--- src/rtl/pwm_capture.sv ---
// rtl/pwm_capture.sv - measures period and high time of an asynchronous PWM line in clk cycles
module pwm_capture #(
  parameter int CNT_W       = 8,
  parameter int SYNC_STAGES = 2
) (
  input  logic             clk,
  input  logic             res_ni,
  input  logic             pwm_i,
  input  logic             en_i,
  output logic [CNT_W-1:0] period_o,
  output logic [CNT_W-1:0] high_o,
  output logic             valid_o,
  output logic             ovf_o,
  output logic             busy_o
);

  localparam logic [1:0] IDLE = 2'd0;
  localparam logic [1:0] ARM  = 2'd1;
  localparam logic [1:0] HIGH = 2'd2;
  localparam logic [1:0] LOW  = 2'd3;

  localparam logic [CNT_W-1:0] CNT_MAX = '1;
  localparam logic [CNT_W-1:0] CNT_ONE = CNT_W'(1);

  logic [SYNC_STAGES-1:0] r_sync;
  logic                   r_s_d;
  logic [1:0]             r_state;
  logic [CNT_W-1:0]       r_cnt;
  logic [CNT_W-1:0]       r_hi_cnt;
  logic [CNT_W-1:0]       r_period;
  logic [CNT_W-1:0]       r_high;
  logic                   r_valid;
  logic                   r_ovf;

  logic                   w_s;
  logic                   w_rise;
  logic                   w_fall;
  logic                   w_cnt_max;
  logic [CNT_W-1:0]       w_cnt_inc;

  assign w_s       = r_sync[SYNC_STAGES-1];
  assign w_rise    = w_s & ~r_s_d;
  assign w_fall    = ~w_s & r_s_d;
  assign w_cnt_max = (r_cnt == CNT_MAX);
  // Saturate so a fall exactly at the limit cannot wrap the count entering LOW.
  assign w_cnt_inc = w_cnt_max ? r_cnt : r_cnt + CNT_ONE;

  always_ff @(posedge clk or negedge res_ni) begin
    if (!res_ni) begin
      r_sync <= '0;
      r_s_d  <= 1'b0;
    end else begin
      r_sync <= {r_sync[SYNC_STAGES-2:0], pwm_i};
      r_s_d  <= w_s;
    end
  end

  always_ff @(posedge clk or negedge res_ni) begin
    if (!res_ni) begin
      r_state  <= IDLE;
      r_cnt    <= '0;
      r_hi_cnt <= '0;
      r_period <= '0;
      r_high   <= '0;
      r_valid  <= 1'b0;
      r_ovf    <= 1'b0;
    end else begin
      r_valid <= 1'b0;
      r_ovf   <= 1'b0;
      if (!en_i) begin
        r_state <= IDLE;
        r_cnt   <= '0;
      end else begin
        case (r_state)
          IDLE: begin
            r_cnt   <= '0;
            r_state <= ARM;
          end
          ARM: begin
            if (w_rise) begin
              r_cnt   <= CNT_ONE;
              r_state <= HIGH;
            end
          end
          HIGH: begin
            if (w_fall) begin
              r_hi_cnt <= r_cnt;
              r_cnt    <= w_cnt_inc;
              r_state  <= LOW;
            end else if (w_cnt_max) begin
              r_ovf   <= 1'b1;
              r_cnt   <= '0;
              r_state <= ARM;
            end else begin
              r_cnt <= w_cnt_inc;
            end
          end
          LOW: begin
            if (w_rise) begin
              r_period <= r_cnt;
              r_high   <= r_hi_cnt;
              r_valid  <= 1'b1;
              r_cnt    <= CNT_ONE;
              r_state  <= HIGH;
            end else if (w_cnt_max) begin
              r_ovf   <= 1'b1;
              r_cnt   <= '0;
              r_state <= ARM;
            end else begin
              r_cnt <= w_cnt_inc;
            end
          end
          default: begin
            r_state <= IDLE;
            r_cnt   <= '0;
          end
        endcase
      end
    end
  end

  assign period_o = r_period;
  assign high_o   = r_high;
  assign valid_o  = r_valid;
  assign ovf_o    = r_ovf;
  assign busy_o   = (r_state == HIGH) || (r_state == LOW);

endmodule

--- config.mk ---
export PLATFORM = asap7
export DESIGN_NAME = pwm_capture
export DESIGN_NICKNAME = d
export VERILOG_FILES = /design/src/rtl/pwm_capture.sv
export SDC_FILE = /design/constraint.sdc
export NUM_CORES = 1
export LEC_CHECK = 0
export ABC_AREA = 1
export BUFFER_PORTS_ARGS = -buffer_cell BUFx2_ASAP7_75t_R
export CAP_MARGIN = 20
export CELL_PAD_IN_SITES_DETAIL_PLACEMENT = 1
export CELL_PAD_IN_SITES_GLOBAL_PLACEMENT = 2
export CORE_MARGIN = 1
export CORE_UTILIZATION = 41
export CORNER = TC
export CTS_BUF_LIST = BUFx8_ASAP7_75t_R
export DETAILED_ROUTE_END_ITERATION = 8
export PLACE_DENSITY_LB_ADDON = 0.1
export RECOVER_POWER = 100
export SLEW_MARGIN = 0
export SYNTH_ARGS = -nofsm -noshare
export SYNTH_HDL_FRONTEND = slang
export SYNTH_SLANG_ARGS = --single-unit
--- constraint.sdc ---
# times in ps, capacitances in fF
create_clock -name clk -period 305 [get_ports clk]
set_clock_uncertainty 10 [all_clocks]
set_input_delay 15.25 -clock clk [delete_from_list [all_inputs] [get_ports clk]]
set_output_delay 15.25 -clock clk [all_outputs]
set_load 0.5 [all_outputs]
==> results.json, run 1 <==
{
  "status": "completed",
  "worst_pin_slew_ps": 174,
  "clockRootBuffer": "BUFx8",
  "drive_above_1_share_pct": 23.7,
  "clk_pin_slew_ps": 15,
  "vias": 1758,
  "postRouteAntennaNets": 0,
  "swShare_pct": 29.9,
  "worstPathArrival_ps": 295,
  "period_share_pct": 89.8,
  "io-pin-count": 23,
  "reg2reg_to": "high_o[5]",
  "hold_violations": 0,
  "drt_iter0_markers": 18,
  "port-buffer-count": 22,
  "cap_violations": 0,
  "clkLatencyLatePin_ps": 47,
  "ctsHoldBuffers": 5,
  "rsz0062_at_grt": "no",
  "clock_power_share_pct": 23.8,
  "yosys_warnings": 1,
  "power.internal_uw": 378,
  "synth.avg_cell_area_um2": 0.145,
  "setup_tns_ps": 0,
  "ys_ff_latch": 39,
  "grt_pass1_wl_um": 791,
  "rr_worst_depth": 6,
  "slew-limit-headroom_pct": 45.7,
  "place_hpwl_um": 344,
  "multi_input_area_um2": 11.3,
  "grt_max_degree": 40,
  "cts_resized": 0,
  "place_area_um2": 33.6,
  "wl_per_cell_um": 1.39,
  "ys_types": 20,
  "postCtsSetupBuffers": 0,
  "grt_use_m2_pct": 12.6,
  "r2r_slack_ps": 31,
  "nFillCells": 491,
  "globalplace.congestion": 0.514,
  "cts_tree": "done",
  "die-area_um2": 109,
  "fmax_mhz": 3650,
  "fin_nets": 277,
  "grtUsagem4_pct": 1.95,
  "cp-start-kind": "register",
  "gr-usage-m3_pct": 11.2,
  "worstHoldPathType": "in -> async",
  "final_area_um2": 35.1,
  "cp-end-kind": "register",
  "p_leak_nw": 22.6,
  "cp.required_ps": 326,
  "p_seq_share_pct": 44.1,
  "chipHeight_um": 10.4,
  "firstDrtPassIters": 2,
  "synth-seq-area-share_pct": 50.6,
  "htreeDepth": 2,
  "period_needed_ps": 274,
  "power_density_nw_per_um2": 15400,
  "drc": 0,
  "die_x_um": 10.4,
  "grt_util_all_layers_pct": 5.66,
  "slew_viol_final": 0,
  "cts_inserted_buffers": 5,
  "setup_viol": 0,
  "p_total_uw": 539,
  "rows": 30,
  "reg2reg_from": "r_s_d",
  "cts.path.max_buffers": 2,
  "syn_to_final_growth_pct": 20.0,
  "critPathMaxFanout": 25,
  "viasPerCell": 5.26,
  "grt_pass1_vias": 1698,
  "switchingPower_uw": 161,
  "grt-ovfl-total": 0,
  "fin_hold_ws_ps": 3.41,
  "syn_inst": 202,
  "combinationalPowerShare_pct": 32.1,
  "synth_area_um2": 29.2,
  "antenna_cells": 0,
  "crit_type": "reg -> reg",
  "finalWirelength_um": 464,
  "core-area_um2": 67.8,
  "start_util_pct": 43.1,
  "final-seq-area_um2": 14.8,
  "grt_busiest_layer": "M2",
  "cts.sinks": 39,
  "ir_drop_v": 0.00254
}
## worst max-delay path by stage
stage               startpoint   endpoint  slack (ps)  depth (start not counted)
finish                   r_s_d  high_o[5]          31                          6
global route             r_s_d  high_o[5]          21                          6
CTS                   r_cnt[0]   r_cnt[5]          44                          6
detailed placement    r_cnt[0]   r_cnt[5]          41                          6
global placement      r_cnt[0]   r_cnt[5]          44                          6
floorplan             r_cnt[0]   r_cnt[5]          56                          7
## sequential cells by signal, indices dropped and copies added (netlist names)
register  flops
ovf_o         1
r_state       2
valid_o       1
r_s_d         1
high_o        8
period_o      8
r_sync        2
r_cnt         8
r_hi_cnt      8
## kinds of logic after synthesis
family | synth area share, %
compound gates | 19.2
buf+inv | 10.4
flops | 50.6
other cells | 0.150
simple gates | 19.7
## worst max-delay path: stages, from the launching register on
cell,delay [ps]
DFFASRHQNx1,64
INVx1,24
NOR2x1,22
AND3x1,25
BUFx2,52
NAND2x1,25
OA21x2,25
## layout by cell type, fill, tap and decap left out, drive strengths merged
master / netlist / final
AND2: 4 / 4
AND3: 3 / 3
AO21: 22 / 22
AOI21: 10 / 10
BUF: 7 / 40
DFFASRHQN: 39 / 39
INV: 39 / 40
NAND2: 20 / 20
NOR2: 33 / 33
OA21: 11 / 11
OAI21: 12 / 12
OR3: 1 / 1
TIEHI: 1 / 39
## power groups by stage
stage,Clock [mW],Combinational [mW],Sequential [mW]
finish,0.128,0.173,0.238
global route,0.135,0.185,0.242
CTS,0.131,0.177,0.239
detailed placement,0,0.175,0.242
global placement,0,0.174,0.241
floorplan,0,0.126,0.240
## per-stage QoR
stage / worst slack, ps / utilization [%] / instances
after floorplan: 55.8 / - / 240
after global placement: 44.0 / 49.5 / 321
after detailed placement: 40.8 / 49.5 / 321
after CTS: 43.6 / 51.9 / 334
after global routing: 20.6 / 51.7 / 334
final: 31.0 / 51.7 / 334
## final cells by class
cell class / instances / area share [%]
clock buffers: 7 / 3.49
clock inverters: 1 / 0.125
inverters: 39 / 5.24
multi-input cells: 116 / 32.2
flip-flops and latches: 39 / 42.1
well taps: 60 / 4.99
tie cells: 39 / 4.86
repair buffers: 33 / 6.94
## cell usage after synthesis, drive strengths merged
cell | n | area, um2
TIEHI | 1 | 0.0437
AND3 | 3 | 0.262
BUF | 7 | 1.20
AND2 | 4 | 0.350
OA21 | 11 | 1.12
NOR2 | 33 | 3.12
OAI21 | 12 | 1.40
OR3 | 1 | 0.0875
AO21 | 22 | 1.92
INV | 39 | 1.85
AOI21 | 10 | 1.17
NAND2 | 20 | 1.92
DFFASRHQN | 39 | 14.8
## metal layers
layer  vias to the layer above  routed length [um]
M1                         720                   -
M2                         972                 196
M3                          48                 232
M4                          18                  22
M5                           0                  13
M6                           0                   0
M7                           -                   0
(Power assumes the default switching activity.)
==> run 2, diff against run 1 <==
--- a/config.mk
+++ b/config.mk
@@ -16,7 +16,6 @@
 export CTS_BUF_LIST = BUFx8_ASAP7_75t_R
 export DETAILED_ROUTE_END_ITERATION = 8
 export PLACE_DENSITY_LB_ADDON = 0.1
-export RECOVER_POWER = 100
 export SLEW_MARGIN = 0
 export SYNTH_ARGS = -nofsm -noshare
 export SYNTH_HDL_FRONTEND = slang
==> run 2 against run 1 <==
Die area unchanged; critical endpoint is now r_cnt[5]; largest power group unchanged; final cell count unchanged; register-to-register slack better by 14 ps.
==> results.json, run 2 (synthesis results as in run 1) <==
{
  "fin_nets": 277,
  "status": "completed",
  "htreeDepth": 2,
  "crit_type": "reg -> reg",
  "cts.path.max_buffers": 2,
  "reg2reg_to": "r_cnt[5]",
  "nFillCells": 487,
  "grt_pass1_vias": 1698,
  "firstDrtPassIters": 2,
  "p_leak_nw": 23.0,
  "period_share_pct": 85.3,
  "place_hpwl_um": 344,
  "setup_tns_ps": 0,
  "worst_pin_slew_ps": 174,
  "period_needed_ps": 260,
  "clock_power_share_pct": 23.7,
  "slew_viol_final": 0,
  "cts_tree": "done",
  "rr_worst_depth": 6,
  "slew-limit-headroom_pct": 45.7,
  "viasPerCell": 5.26,
  "port-buffer-count": 22,
  "worstHoldPathType": "in -> async",
  "clkLatencyLatePin_ps": 47,
  "worstPathArrival_ps": 277,
  "wl_per_cell_um": 1.39,
  "rsz0062_at_grt": "no",
  "cp-end-kind": "register",
  "power_density_nw_per_um2": 15400,
  "reg2reg_from": "r_cnt[0]",
  "grt_max_degree": 40,
  "antenna_cells": 0,
  "switchingPower_uw": 162,
  "cts.sinks": 39,
  "multi_input_area_um2": 11.4,
  "drc": 0,
  "start_util_pct": 43.1,
  "ir_drop_v": 0.00254,
  "place_ws_ps": 40.8,
  "grt_pass1_wl_um": 791,
  "clk_pin_slew_ps": 15,
  "die_x_um": 10.4,
  "drt_iter0_markers": 18,
  "setup_viol": 0,
  "cts_inserted_buffers": 5,
  "grt_util_all_layers_pct": 5.66,
  "die-area_um2": 109,
  "stdcell_count": 334,
  "cts_resized": 0,
  "final_cell_mix": "DFFASRHQNx1 (39), TIEHIx1 (39), INVx1 (35)",
  "globalplace.congestion": 0.514,
  "dp_cells": 321,
  "critPathMaxFanout": 8,
  "clockRootBuffer": "BUFx8",
  "finalWirelength_um": 464,
  "ctsHoldBuffers": 5,
  "combinationalPowerShare_pct": 32.2,
  "worstSetupEndpoint": "r_cnt[5]",
  "postRouteAntennaNets": 0,
  "worst_path_largest_cell_delay_ps": 77,
  "io-pin-count": 23,
  "vias": 1756,
  "hold_violations": 0,
  "cap_violations": 0,
  "power.internal_uw": 379,
  "setup_ws_ps": 44.9,
  "grt-ovfl-total": 0,
  "cp.required_ps": 322,
  "worstPathCellList": "NOR2x2 -> NAND2x2 -> NOR2x2 -> AOI21x1 -> OAI21x1 -> OAI21x1",
  "cp-start-kind": "register",
  "cp-startpoint": "r_cnt[0]",
  "postCtsSetupBuffers": 0,
  "p_seq_share_pct": 44.1,
  "fmax_mhz": 3840,
  "p_total_uw": 541,
  "final-seq-area_um2": 14.8,
  "swShare_pct": 29.9,
  "chipHeight_um": 10.4,
  "syn_to_final_growth_pct": 20.4,
  "core-area_um2": 67.8,
  "r2r_slack_ps": 45,
  "worst_path_max_delay_cell": "DFFASRHQNx1",
  "rows": 30,
  "drive_above_1_share_pct": 24.5
}
==> run 2: power groups by stage <==
stage | combinational (mW) | clock, mW | sequential (mW)
floorplan | 0.126 | 0 | 0.240
detailed placement | 0.175 | 0 | 0.242
global placement | 0.174 | 0 | 0.241
finish | 0.174 | 0.128 | 0.239
global route | 0.186 | 0.135 | 0.242
CTS | 0.177 | 0.131 | 0.239
==> run 2: worst min path at each step <==
stage	slack, ps	start	end	cells past startpoint
finish	3	res_ni	period_o[6]	2
detailed placement	11	pwm_i	r_sync[0]	1
global route	6	res_ni	r_cnt[6]	2
floorplan	-16	res_ni	high_o[0]	0
global placement	11	pwm_i	r_sync[0]	1
CTS	5	res_ni	period_o[6]	2
==> run 2: routing by layer <==
layer  up-vias  global-route usage [%]  routed length [um]
M7           -                       0                   0
M6           0                       0                   0
M5           0                    1.95                  13
M4          18                    1.95                  21
M3          46                    11.2                 232
M2         972                    12.6                 196
M1         720                       -                   -
==> run 2: layout make-up <==
type                       instances  area share (%)
tie                               39            4.84
tap                               60            4.97
clock inverter                     1           0.124
timing repair buffer              33            7.08
clock buffer                       7            3.48
sequential                        39            42.0
inverter                          39            5.26
multi-input combinational        116            32.3
==> run 2: critical path: cells and delay by family, from the launching register on <==
| kind | cells | cell delay, ps |
|---|---|---|
| DFF | 1 | 77 |
| and+or+nand+nor | 3 | 74 |
| AOI/OAI and AO/OA | 3 | 77 |
==> run 2: metrics by stage <==
step | instance area (um2) | hold WS [ps] | utilization (%)
floorplan | 30.9 | -15.9 | -
global placement | 33.6 | 10.6 | 49.5
detailed placement | 33.6 | 10.7 | 49.5
CTS | 35.2 | 5.37 | 51.9
global route | 35.2 | 6.25 | 51.9
finish | 35.2 | 3.45 | 51.9
==> run 3, diff against run 2 <==
==> constraint.sdc (replaced) <==
# times in ps, capacitances in fF
create_clock -name clk -period 260 [get_ports clk]
set_clock_uncertainty 10 [all_clocks]
set_input_delay 0 -clock clk [delete_from_list [all_inputs] [get_ports clk]]
set_output_delay 0 -clock clk [all_outputs]
set_load 0.5 [all_outputs]
==> run 3 against run 2 <==
Sequential share of layout area down 0.90 points; sequential power up 17%; fmax up 5.3%; critical endpoint is now high_o[5]; highest routed layer unchanged.
==> results.json, run 3 (synthesis results as in run 1) <==
{
  "globalplace.congestion": 0.528,
  "vias": 1835,
  "hold_violations": 0,
  "power.internal_uw": 437,
  "switchingPower_uw": 194,
  "p_leak_nw": 24.5,
  "htreeDepth": 2,
  "p_seq_share_pct": 44.4,
  "core-area_um2": 67.8,
  "ir_drop_v": 0.00292,
  "start_util_pct": 43.1,
  "antenna_cells": 0,
  "nFillCells": 508,
  "grt_pass1_vias": 1796,
  "period_needed_ps": 247,
  "clk_pin_slew_ps": 16,
  "worst_path_largest_cell_delay_ps": 65,
  "power_density_nw_per_um2": 17500,
  "final_area_um2": 36.0,
  "grt_max_degree": 40,
  "worst_path_max_delay_cell": "DFFASRHQNx1",
  "setup_viol": 0,
  "grt_util_all_layers_pct": 5.81,
  "cts_inserted_buffers": 5,
  "crit_type": "reg -> reg",
  "chipHeight_um": 10.4,
  "status": "completed",
  "worstHoldPathType": "in -> async",
  "clkLatencyLatePin_ps": 47,
  "grt_pass1_wl_um": 817,
  "die_x_um": 10.4,
  "swShare_pct": 30.7,
  "firstDrtPassIters": 2,
  "viasPerCell": 5.35,
  "cap_violations": 0,
  "worstPathArrival_ps": 268,
  "cp-end-kind": "register",
  "cts_tree": "done",
  "worstPathCellList": "INVx1 -> NOR2x1 -> AND3x1 -> BUFx6f -> NAND2x1 -> OA21x2",
  "io-pin-count": 23,
  "cp.required_ps": 281,
  "clock_power_share_pct": 22.5,
  "setup_tns_ps": 0,
  "rows": 30,
  "cp-start-kind": "register",
  "drt_iter0_markers": 14,
  "drc": 0,
  "cts_resized": 0,
  "worst_pin_slew_ps": 176,
  "port-buffer-count": 22,
  "place_hpwl_um": 342,
  "rsz0062_at_grt": "no",
  "wl_per_cell_um": 1.39,
  "slew-limit-headroom_pct": 45.1,
  "combinationalPowerShare_pct": 33.1,
  "finalWirelength_um": 477,
  "die-area_um2": 109,
  "postRouteAntennaNets": 0,
  "p_total_uw": 631,
  "place_area_um2": 34.2,
  "syn_to_final_growth_pct": 23.1,
  "final_cell_mix": "DFFASRHQNx1 (39), TIEHIx1 (39), INVx1 (34)",
  "drive_above_1_share_pct": 27.2,
  "fin_nets": 286,
  "critPathMaxFanout": 27,
  "slew_viol_final": 0,
  "cts.path.max_buffers": 2,
  "grt-ovfl-total": 0,
  "period_share_pct": 95.1,
  "clockRootBuffer": "BUFx8",
  "fmax_mhz": 4050,
  "cts.sinks": 39
}
## run 3: final cells by class
cell class                 instances  area (um2)  area share, %
sequential                        39        14.8           41.1
multi-input combinational        116        11.4           31.6
timing repair buffer              42        3.35           9.32
inverter                          39        1.85           5.15
tap                               60        1.75           4.86
tie                               39        1.71           4.74
clock buffer                       6        1.05           2.92
clock inverter                     2       0.131          0.365
## run 3: worst paths after layout
kind                            startpoint         end  slack [ps]  depth (start not counted)
worst max-delay path                 r_s_d   high_o[5]          13                          6
worst min-delay path                res_ni    r_cnt[6]           2                          3
worst max register to register       r_s_d   high_o[5]          13                          6
worst min register to register   r_sync[0]   r_sync[1]          40                          1
max in group asynchronous           res_ni   high_o[0]         199                          3
min in group clk                      en_i  r_state[0]          10                          5
## run 3: layer usage
layer  wire (um)  vias to the layer above  GRT usage, %
M1             -                      738             -
M2           202                     1015          13.5
M3           227                       63          11.2
M4            31                       19          1.80
M5            16                        0          2.06
M6             0                        0             0
M7             0                        -             0
## run 3: power groups by stage
stage	Combinational, mW	Clock, mW	Sequential (mW)
5_1_grt	0.223	0.150	0.284
6_report	0.209	0.142	0.280
4_1_cts	0.212	0.144	0.281
3_5_place_dp	0.208	0	0.284
3_3_place_gp	0.208	0	0.283
2_1_floorplan	0.148	0	0.282
## run 3: what timing repair did
item | 4_1_cts | 5_1_grt
setup buffers | 0 | 0
hold buffers | 8 | 0
endpoints found under the hold margin | 44 | 0
## run 3: worst max-delay path: cells and delay by family, from the launching register on
kind / cells / cell delay (ps)
buf+inv: 2 / 55
compound gates: 1 / 23
simple gates: 3 / 69
flops: 1 / 65
## run 3: through the flow
step | util, % | std cells | setup slack, ps | hold slack (ps)
after floorplan | - | 240 | 10.8 | -31.2
after global placement | 50.5 | 327 | 16.2 | -4.61
after detailed placement | 50.5 | 327 | 14.2 | -4.52
after CTS | 53.1 | 343 | 13.1 | 6.21
after global routing | 53.1 | 343 | 2.53 | 10.1
final | 53.1 | 343 | 12.9 | 2.35
